## config.mk

```make
export PLATFORM = asap7
export DESIGN_NAME = dmem_access_ctrl_flat
export DESIGN_NICKNAME = d
export VERILOG_FILES = /design/src/rtl/dmem_access_ctrl_if.sv /design/src/rtl/dmem_access_ctrl.sv /design/src/flat_wrapper.sv
export SDC_FILE = /design/constraint.sdc
export NUM_CORES = 1
export LEC_CHECK = 0
export ABC_CLOCK_PERIOD_IN_PS = 230
export BUFFER_PORTS_ARGS = -buffer_cell BUFx2_ASAP7_75t_R
export CAP_MARGIN = 20
export CORE_MARGIN = 0.5
export CORE_UTILIZATION = 47
export CORNER = TC
export DETAILED_ROUTE_END_ITERATION = 7
export PLACE_DENSITY = 0.79
export SETUP_SLACK_MARGIN = 30.0
export SLEW_MARGIN = 10
export SYNTH_ARGS = -nofsm -noshare
export SYNTH_HDL_FRONTEND = slang
export SYNTH_SLANG_ARGS = --single-unit
```

## constraint.sdc

```tcl
# times in ps, capacitances in fF
create_clock -name clk -period 230 [get_ports clk]
set_input_delay 0 -clock clk [delete_from_list [all_inputs] [get_ports clk]]
set_output_delay 0 -clock clk [all_outputs]
set_load 5 [all_outputs]
```

## src/rtl/dmem_access_ctrl_if.sv

```systemverilog
// -----------------------------------------------------------------------------
// dmem_access_ctrl_if
// Request/response bus between the core's load/store stage and the data-memory
// access controller.
//   req_valid   : request present (core -> controller)
//   req_we      : 1 = store, 0 = load
//   req_funct3  : RISC-V funct3 of the load/store
//   req_addr    : byte address
//   req_wdata   : store data, low-aligned
//   req_ready   : request accepted this cycle when req_valid=1 (controller -> core)
//   resp_valid  : one-cycle completion pulse
//   resp_err    : qualifies resp_valid, request was misaligned/illegal
//   resp_rdata  : extended load data
// Modports: master = core side, slave = controller side.
// -----------------------------------------------------------------------------
interface dmem_access_ctrl_if;
   logic        req_valid;
   logic        req_we;
   logic [2:0]  req_funct3;
   logic [31:0] req_addr;
   logic [31:0] req_wdata;
   logic        req_ready;
   logic        resp_valid;
   logic        resp_err;
   logic [31:0] resp_rdata;

   modport master (
      output req_valid, req_we, req_funct3, req_addr, req_wdata,
      input  req_ready, resp_valid, resp_err, resp_rdata
   );

   modport slave (
      input  req_valid, req_we, req_funct3, req_addr, req_wdata,
      output req_ready, resp_valid, resp_err, resp_rdata
   );
endinterface

```

## src/rtl/dmem_access_ctrl.sv

```systemverilog
// -----------------------------------------------------------------------------
// dmem_access_ctrl
// Accepts one RISC-V load/store at a time, decodes funct3 into byte enables and
// replicated write data, holds the single-port SRAM selected until mem_ready,
// then returns sign/zero-extended load data with a one-cycle response pulse.
// Misaligned or illegal requests get an error response without touching memory.
// Ports:
//   clk, rst   : clock, synchronous active-high reset
//   core       : request/response bus (slave modport)
//   mem_csn    : SRAM select, active-low
//   mem_wen    : 1 = read, 0 = write
//   mem_addr   : SRAM word address (req_addr[AWIDTH+1:2], upper bits alias)
//   mem_be     : byte enables
//   mem_di     : SRAM write data
//   mem_dout   : SRAM read data
//   mem_ready  : SRAM access complete (only looked at in ACCESS)
// -----------------------------------------------------------------------------
module dmem_access_ctrl #(
   parameter int AWIDTH = 12
) (
   input  logic                clk,
   input  logic                rst,
   dmem_access_ctrl_if.slave   core,
   output logic                mem_csn,
   output logic                mem_wen,
   output logic [AWIDTH-1:0]   mem_addr,
   output logic [3:0]          mem_be,
   output logic [31:0]         mem_di,
   input  logic [31:0]         mem_dout,
   input  logic                mem_ready
);

   typedef enum logic [1:0] {IDLE, ACCESS, CAPTURE, RESP} state_t;

   state_t      state;
   logic        we_q;
   logic [2:0]  f3_q;
   logic [1:0]  off_q;
   logic        resp_valid;
   logic        resp_err;
   logic [31:0] resp_rdata;

   // Address bits above the SRAM word range alias; collected here on purpose.
   logic [31:0] unused_addr;
   assign unused_addr = core.req_addr;

   function automatic logic is_illegal(input logic we, input logic [2:0] f3,
                                       input logic [1:0] off);
      logic bad;
      if (we) bad = f3[2] || (f3[1:0] == 2'b11);
      else    bad = (f3 == 3'b011) || (f3 == 3'b110) || (f3 == 3'b111);
      if ((f3[1:0] == 2'b01) && off[0])          bad = 1'b1;
      if ((f3[1:0] == 2'b10) && (off != 2'b00))  bad = 1'b1;
      return bad;
   endfunction

   function automatic logic [3:0] store_be(input logic [2:0] f3, input logic [1:0] off);
      logic [3:0] be;
      unique case (f3[1:0])
         2'b00:   be = 4'b0001 << off;
         2'b01:   be = off[1] ? 4'b1100 : 4'b0011;
         default: be = 4'b1111;
      endcase
      return be;
   endfunction

   function automatic logic [31:0] store_di(input logic [2:0] f3, input logic [31:0] wd);
      logic [31:0] di;
      unique case (f3[1:0])
         2'b00:   di = {4{wd[7:0]}};
         2'b01:   di = {2{wd[15:0]}};
         default: di = wd;
      endcase
      return di;
   endfunction

   function automatic logic [31:0] load_extract(input logic [2:0] f3, input logic [1:0] off,
                                                input logic [31:0] w);
      logic signed [7:0]  b;
      logic signed [15:0] h;
      logic [31:0]        r;
      unique case (off)
         2'b00:   b = w[7:0];
         2'b01:   b = w[15:8];
         2'b10:   b = w[23:16];
         default: b = w[31:24];
      endcase
      h = off[1] ? w[31:16] : w[15:0];
      unique case (f3)
         3'b000:  r = 32'(b);          // LB, sign-extended
         3'b001:  r = 32'(h);          // LH, sign-extended
         3'b100:  r = {24'd0, b};      // LBU
         3'b101:  r = {16'd0, h};      // LHU
         default: r = w;               // LW
      endcase
      return r;
   endfunction

   always_ff @(posedge clk) begin
      if (rst) begin
         state      <= IDLE;
         we_q       <= 1'b0;
         f3_q       <= 3'd0;
         off_q      <= 2'd0;
         mem_csn    <= 1'b1;
         mem_wen    <= 1'b1;
         mem_addr   <= '0;
         mem_be     <= 4'd0;
         mem_di     <= 32'd0;
         resp_valid <= 1'b0;
         resp_err   <= 1'b0;
         resp_rdata <= 32'd0;
      end else begin
         unique case (state)
            // IDLE: latch the request and decide between error and SRAM access
            IDLE: begin
               if (core.req_valid) begin
                  we_q  <= core.req_we;
                  f3_q  <= core.req_funct3;
                  off_q <= core.req_addr[1:0];
                  if (is_illegal(core.req_we, core.req_funct3, core.req_addr[1:0])) begin
                     state      <= RESP;
                     resp_valid <= 1'b1;
                     resp_err   <= 1'b1;
                     resp_rdata <= 32'd0;
                  end else begin
                     state    <= ACCESS;
                     mem_csn  <= 1'b0;
                     mem_wen  <= ~core.req_we;
                     mem_addr <= core.req_addr[AWIDTH+1:2];
                     mem_be   <= core.req_we ? store_be(core.req_funct3, core.req_addr[1:0]) : 4'd0;
                     if (core.req_we)
                        mem_di <= store_di(core.req_funct3, core.req_wdata);
                  end
               end
            end
            // ACCESS: SRAM selected with stable outputs until it reports ready
            ACCESS: begin
               if (mem_ready) begin
                  mem_csn <= 1'b1;
                  if (we_q) begin
                     state      <= RESP;
                     resp_valid <= 1'b1;
                     resp_err   <= 1'b0;
                  end else begin
                     state <= CAPTURE;
                  end
               end
            end
            // CAPTURE: read data is valid on mem_dout this cycle
            CAPTURE: begin
               resp_rdata <= load_extract(f3_q, off_q, mem_dout);
               state      <= RESP;
               resp_valid <= 1'b1;
               resp_err   <= 1'b0;
            end
            // RESP: single-cycle response pulse
            RESP: begin
               resp_valid <= 1'b0;
               resp_err   <= 1'b0;
               state      <= IDLE;
            end
            default: state <= IDLE;
         endcase
      end
   end

   assign core.req_ready  = (state == IDLE) && !rst;
   assign core.resp_valid = resp_valid;
   assign core.resp_err   = resp_err;
   assign core.resp_rdata = resp_rdata;

endmodule

```

## src/flat_wrapper.sv

```systemverilog
// flat-port wrapper written by rule: the top's interface ports become plain ports
module dmem_access_ctrl_flat 
#(
   parameter int AWIDTH = 12
)
  (clk, rst, mem_csn, mem_wen, mem_addr, mem_be, mem_di, mem_dout, mem_ready, core_req_valid, core_req_we, core_req_funct3, core_req_addr, core_req_wdata, core_req_ready, core_resp_valid, core_resp_err, core_resp_rdata);
  dmem_access_ctrl_if core_i ();
  input  logic clk;
  input  logic rst;
  output logic mem_csn;
  output logic mem_wen;
  output logic [AWIDTH-1:0] mem_addr;
  output logic [3:0] mem_be;
  output logic [31:0] mem_di;
  input  logic [31:0] mem_dout;
  input  logic mem_ready;
  input wire logic [$bits(core_i.req_valid)-1:0] core_req_valid;
  input wire logic [$bits(core_i.req_we)-1:0] core_req_we;
  input wire logic [$bits(core_i.req_funct3)-1:0] core_req_funct3;
  input wire logic [$bits(core_i.req_addr)-1:0] core_req_addr;
  input wire logic [$bits(core_i.req_wdata)-1:0] core_req_wdata;
  output wire logic [$bits(core_i.req_ready)-1:0] core_req_ready;
  output wire logic [$bits(core_i.resp_valid)-1:0] core_resp_valid;
  output wire logic [$bits(core_i.resp_err)-1:0] core_resp_err;
  output wire logic [$bits(core_i.resp_rdata)-1:0] core_resp_rdata;
  assign core_i.req_valid = core_req_valid;
  assign core_i.req_we = core_req_we;
  assign core_i.req_funct3 = core_req_funct3;
  assign core_i.req_addr = core_req_addr;
  assign core_i.req_wdata = core_req_wdata;
  assign core_req_ready = core_i.req_ready;
  assign core_resp_valid = core_i.resp_valid;
  assign core_resp_err = core_i.resp_err;
  assign core_resp_rdata = core_i.resp_rdata;
  dmem_access_ctrl #(.AWIDTH(AWIDTH)) u_core (.clk(clk), .rst(rst), .core(core_i), .mem_csn(mem_csn), .mem_wen(mem_wen), .mem_addr(mem_addr), .mem_be(mem_be), .mem_di(mem_di), .mem_dout(mem_dout), .mem_ready(mem_ready));
endmodule
```

Yosys cells after proc, flatten, opt, wreduce, memory -nomap -nowiden
Index checks and enable logic that the tools add are counted.
Widths: inputs -> output; s select.
{"block": "word_totals", "elab_cells": 89, "register_bits": 92, "output_inout_bits": 85, "in_bits": 104}
{"block": "op_classes", "bitwise_logic": 2, "mux": 33, "n_reduce_logical": 22, "n_shift": 1, "eq_ne": 19}
{"operator": "$pmux 32 s2", "n": 2}
{"operator": "$pmux 32 s4", "n": 1}
{"operator": "$mux 32", "n": 2}
{"operator": "$pmux 8 s3", "n": 1}
{"operator": "$mux 1", "n": 16}
{"operator": "$mux 16", "n": 1}
{"operator": "$eq 3x3->1 const B", "n": 4}
{"operator": "$reduce_and 4->1", "n": 3}
{"operator": "$eq 2x2->1 const B", "n": 5}
{"operator": "$mux 4", "n": 2}
{"operator": "$pmux 2 s4", "n": 1}
{"operator": "$pmux 4 s2", "n": 1}
{"operator": "$eq 2x1->1 const B", "n": 3}
{"operator": "$logic_not 2->1", "n": 3}
{"operator": "$mux 2", "n": 3}
{"operator": "$ne 2x2->1 const B", "n": 3}
{"operator": "$reduce_and 3->1", "n": 2}
{"operator": "$reduce_bool 2->1", "n": 3}
{"operator": "$ne 2x1->1 const B", "n": 2}
{"operator": "$pmux 1 s4", "n": 1}
{"operator": "$reduce_and 2->1", "n": 2}
{"operator": "$shl 1x2->4 const A", "n": 1}
{"operator": "$eq 3x1->1 const B", "n": 1}
{"operator": "$eq 3x2->1 const B", "n": 1}
{"operator": "8 further kinds", "n": 13}

Depth between registers and ports, before layout
{"block": "depth", "ltp_word": 12, "mapped_depth": 8, "depth_no_buf": 5}

Least setup slack after synthesis
Ideal clock, no wire load.
{"block": "synth_timing", "kind": "register to register", "startpoint": "reg u_core.off_q[0]", "endpoint": "reg u_core.resp_rdata[13] (netlist: u_core.core.resp_rdata[13])", "t_arrival_ps": 241.7, "setup_ps": 21.3, "n_path_buf": 0, "period_less_slack_ps": 263.0, "required_ps": 208.7, "path_slack_ps": -33.0, "stages_incl_launch_ff": 6, "path_cell_list": "DFFHQNx1 INVx3 OA211x2 OR4x1 OA211x2 OAI22x1"}
{"block": "synth_between", "elab_chain_len": 4, "word_cells_on_any_way": 6, "cone_classes": "2 x eq/ne; 3 x mux; 1 x reduce/logical"}
{"item": "start, declared", "line": "dmem_access_ctrl.sv:38", "source": "logic [1:0] off_q;"}
{"item": "start signal, assigned", "line": "dmem_access_ctrl.sv:120", "source": "off_q <= core.req_addr[1:0];"}
{"item": "$eq 2x2->1, or another cell as far along", "line": "dmem_access_ctrl.sv:82", "source": "unique case (off)"}
{"item": "$pmux 8 s3 *", "line": "dmem_access_ctrl.sv:82"}
{"item": "$pmux 32 s4 *", "line": "dmem_access_ctrl.sv:89", "source": "unique case (f3)"}
{"item": "$pmux 32 s2 *", "line": "dmem_access_ctrl.sv:114", "source": "unique case (state)"}
{"item": "end signal, assigned", "line": "dmem_access_ctrl.sv:152", "source": "resp_rdata <= load_extract(f3_q, off_q, mem_dout);"}
{"item": "end, declared", "line": "dmem_access_ctrl.sv:41", "source": "logic [31:0] resp_rdata;"}
Every way passes the cells marked *; elsewhere a longest branch is shown, timed or not.
A chain may end at the register's enable or synchronous reset.

Final worst setup path
{"block": "layout_timing", "startpoint": "reg u_core.off_q[1]", "endpoint": "reg u_core.resp_rdata[14] (netlist: u_core.core.resp_rdata[14])"}
{"block": "layout_between", "elab_chain_len": 4, "word_cells_on_any_way": 7, "cone_classes": "2 x eq/ne; 4 x mux; 1 x reduce/logical"}
{"item": "$eq 2x2->1, or another cell as far along", "line": "dmem_access_ctrl.sv:82"}
{"item": "$pmux 8 s3", "line": "dmem_access_ctrl.sv:82"}
{"item": "$pmux 32 s4 *", "line": "dmem_access_ctrl.sv:89"}
{"item": "$pmux 32 s2 *", "line": "dmem_access_ctrl.sv:114"}
Marks and branches as above.

==> flow_summary.ini <==
[floorplan]
die-height_um = 13.2
fp-row-count = 44
die_area_um2 = 173
initial_core_util = 0.483
num_io_pins = 189
core-area_um2 = 144
die_w_um = 13.2

[drt]
wl_m3_mm = 1.09
wl_m4_um = 246
drc = 0
vias = 7025
drtIter0Drc = 142
vias_per_cell = 6.89
wire_per_inst_um = 2.00
ant_nets = 0
totalWireLength_mm = 2.04
wirelength_m2_um = 628
firstDrtPassIters = 4

[synthesis]
yosys_warnings = 1
async_flop_share = 0
synthCells = 564
synth_nets = 668
synth_cell_types = 32
synth_seq_cells = 92
ys_seq_area_frac = 0.387
ys.flop_type = DFFHQNx1
netlist_area_um2 = 69.4
syn_avg_cell_area_um2 = 0.123

[critical_path]
reg2reg_depth = 5
worst-r2r-setup-slack_ps = -44
worstPathCellList = BUFx3 -> OA211x2 -> OR4x1 -> OA211x2 -> OAI22x1
worst_path_largest_cell_delay_ps = 76
crit_slowest_cell = DFFHQNx1
critPathCaptureType = flop
timing.rr.end = u_core.core.resp_rdata[14]$_SDFFE_PP0P_
critPathKind = reg -> reg
crit_buf_inv = 1
cp_max_fo = 8
crit_top_cell = OA211x2
crit_family = compound AO/OA/AOI/OAI gates
worst_ep_arrival_time_ps = 327
cp-start-kind = flop
worstPathRequired_ps = 283
r2r_start = u_core.off_q[1]$_SDFFE_PP0P_

[global_routing]
m3_usage = 0.312
globalRouteTotalUtil = 0.142
grt_max_degree = 61
overflow = 0
grt_pass1_vias = 6703
m4_usage = 0.0444
busiest_layer = M3
globalRoutem2Util = 0.283
grt_pass1_wl_mm = 3.19

[timing]
setup_viol = 76
fin_ws_ps = -44.2
timing.final.crit_share = 1.19
fmax_ghz = 3.65
slew_headroom = 0.578
period_needed_ps = 274
final.setup_skew_ps = 5.01
hold_viol_final = 0
rsz0062_at_grt = yes
max_slew.worst_pin.slew_ps = 135
maxSlewViolCount = 0
fin_hold_ws_ps = 2.88

[cells_and_area]
mostFrequentLayoutCells = 337 x BUFx2, 100 x INVx1, 92 x DFFHQNx1
nets = 1031
diodes = 0
synthToLayoutAreaGrowth_pct = 49.3
fin_util = 0.721
drive_above_1_share = 0.592
final_common_cell = BUFx2

[flow_run]
cap_viol_max_count = 0

[clock_network]
clockBufferDepth = 2
numClockSinks = 92
cts_inserted_buffers = 9
cts_root_buffer = BUFx4
insertion_delay_ps = 67
h-tree-depth = 3
clk_pin_slew_ps = 33
cts_tree = built

[power]
cellPowerDensity_nw_per_um2 = 12500
p_leak_nw = 101
peakVddDrop_mv = 5.27

[hold_path]
hp-class = in -> reg
min-delay-start = rst
holdPathStages = 4
holdPathEnd = u_core.mem_wen$_SDFFE_PP1P_

[placed_design]
portBuffers = 170
place_hpwl_mm = 1.22
gp_congestion = 0.560

[outcome]
outcome = complete, but fails checks
violations = negative setup slack
-- power breakdown --
| part | internal, mW | leakage (nW) | switching (mW) |
|---|---|---|---|
| sequential | 0.520 | 20.4 | 0.0200 |
| combinational | 0.223 | 77.9 | 0.221 |
| clock | 0.115 | 2.33 | 0.191 |
| total | 0.857 | 101 | 0.432 |
-- per-layer routing --
layer / part of all wire / vias to the layer above
M3: 0.53 / 603
M2: 0.31 / 3634
M6: 0 / 0
M5: 0.036 / 0
M7: 0 / -
M4: 0.12 / 101
M1: - / 2687
-- Yosys cell counts (2+ instances only) --
cell type	count	area [µm²]
INVx1	102	4.46
AOI21x1	7	0.816
BUFx6f	5	0.729
OA21x2	19	1.94
AO32x1	8	0.933
OA211x2	57	6.65
OR2x2	4	0.350
AND2x2	19	1.66
BUFx3	10	0.875
AO221x2	10	1.60
BUFx2	28	2.04
AO22x1	2	0.262
AO221x1	10	1.46
OR4x1	4	0.408
OR3x1	34	2.97
AO21x2	3	0.306
AO21x1	45	3.94
NOR2x1	16	1.40
OAI22x1	10	1.46
NAND2x1	34	2.97
AO222x2	8	1.40
DFFHQNx1	92	26.8
AND3x1	21	1.84
NOR3x1	2	0.321
OAI21x1	7	0.816
-- worst max-delay path by stage --
stage / startpoint / to / slack (ps) / cells past startpoint
detailed placement: u_core.off_q[1]$_SDFFE_PP0P_ / u_core.core.resp_rdata[11]$_SDFFE_PP0P_ / -35 / 5
finish: u_core.off_q[1]$_SDFFE_PP0P_ / u_core.core.resp_rdata[14]$_SDFFE_PP0P_ / -44 / 5
global placement: u_core.off_q[1]$_SDFFE_PP0P_ / u_core.core.resp_rdata[11]$_SDFFE_PP0P_ / -29 / 5
global route: u_core.off_q[1]$_SDFFE_PP0P_ / u_core.core.resp_rdata[14]$_SDFFE_PP0P_ / -49 / 5
CTS: u_core.off_q[1]$_SDFFE_PP0P_ / u_core.core.resp_rdata[14]$_SDFFE_PP0P_ / -40 / 5
floorplan: u_core.off_q[0]$_SDFFE_PP0P_ / u_core.core.resp_rdata[13]$_SDFFE_PP0P_ / -27 / 5
-- flip-flops by register name, summed over array words and instances, names as in the netlist --
name and flops:
u_core.core.resp_valid 1, u_core.off_q 2, u_core.core.resp_err 1, u_core.state 2, u_core.mem_wen 1, u_core.mem_addr 12
u_core.core.resp_rdata 32, u_core.mem_csn 1, u_core.mem_be 4, u_core.we_q 1, u_core.mem_di 32, u_core.f3_q 3
-- per-stage QoR --
stage	power [mW]	TNS, ps	instances	setup slack, ps	area, µm²
after floorplan	0.829	-943	564	-26.7	70.9
after global placement	0.917	-672	816	-29.4	85.3
after detailed placement	0.922	-861	816	-34.7	85.3
after CTS	1.28	-928	1015	-39.6	103
after global routing	1.32	-1748	1020	-49.0	104
final	1.29	-1287	1020	-44.2	104
-- layout make-up --
type / instances / area (µm²)
fill: 614 / 40.1
multi-input combinational: 327 / 35.9
timing repair buffer: 393 / 31.4
sequential: 92 / 26.8
inverter: 104 / 4.62
tap: 88 / 2.57
clock buffer: 11 / 1.24
clock inverter: 5 / 1.05
-- timing repair --
action / 4_1_cts / 5_1_grt
resized for setup: 25 / 5
hold buffers: 167 / 1
pin swaps: 16 / 11
setup buffers: 8 / 3
endpoints found under the setup margin: 79 / 86
endpoints found under the hold margin: 75 / 1
gates cloned: 8 / 1
-- cells by family after synthesis --
family | Yosys count | share of synthesized area
AND/OR/NAND/NOR | 138 | 0.181
AO/OA/AOI/OAI | 187 | 0.314
buffers and inverters | 147 | 0.119
flip-flops | 92 | 0.387
-- tightest hold or removal path, stage by stage --
cell    delay (ps)
BUFx2           15
BUFx2           19
BUFx3           31
AO21x1          24
Power figures use the tool's default switching activity.
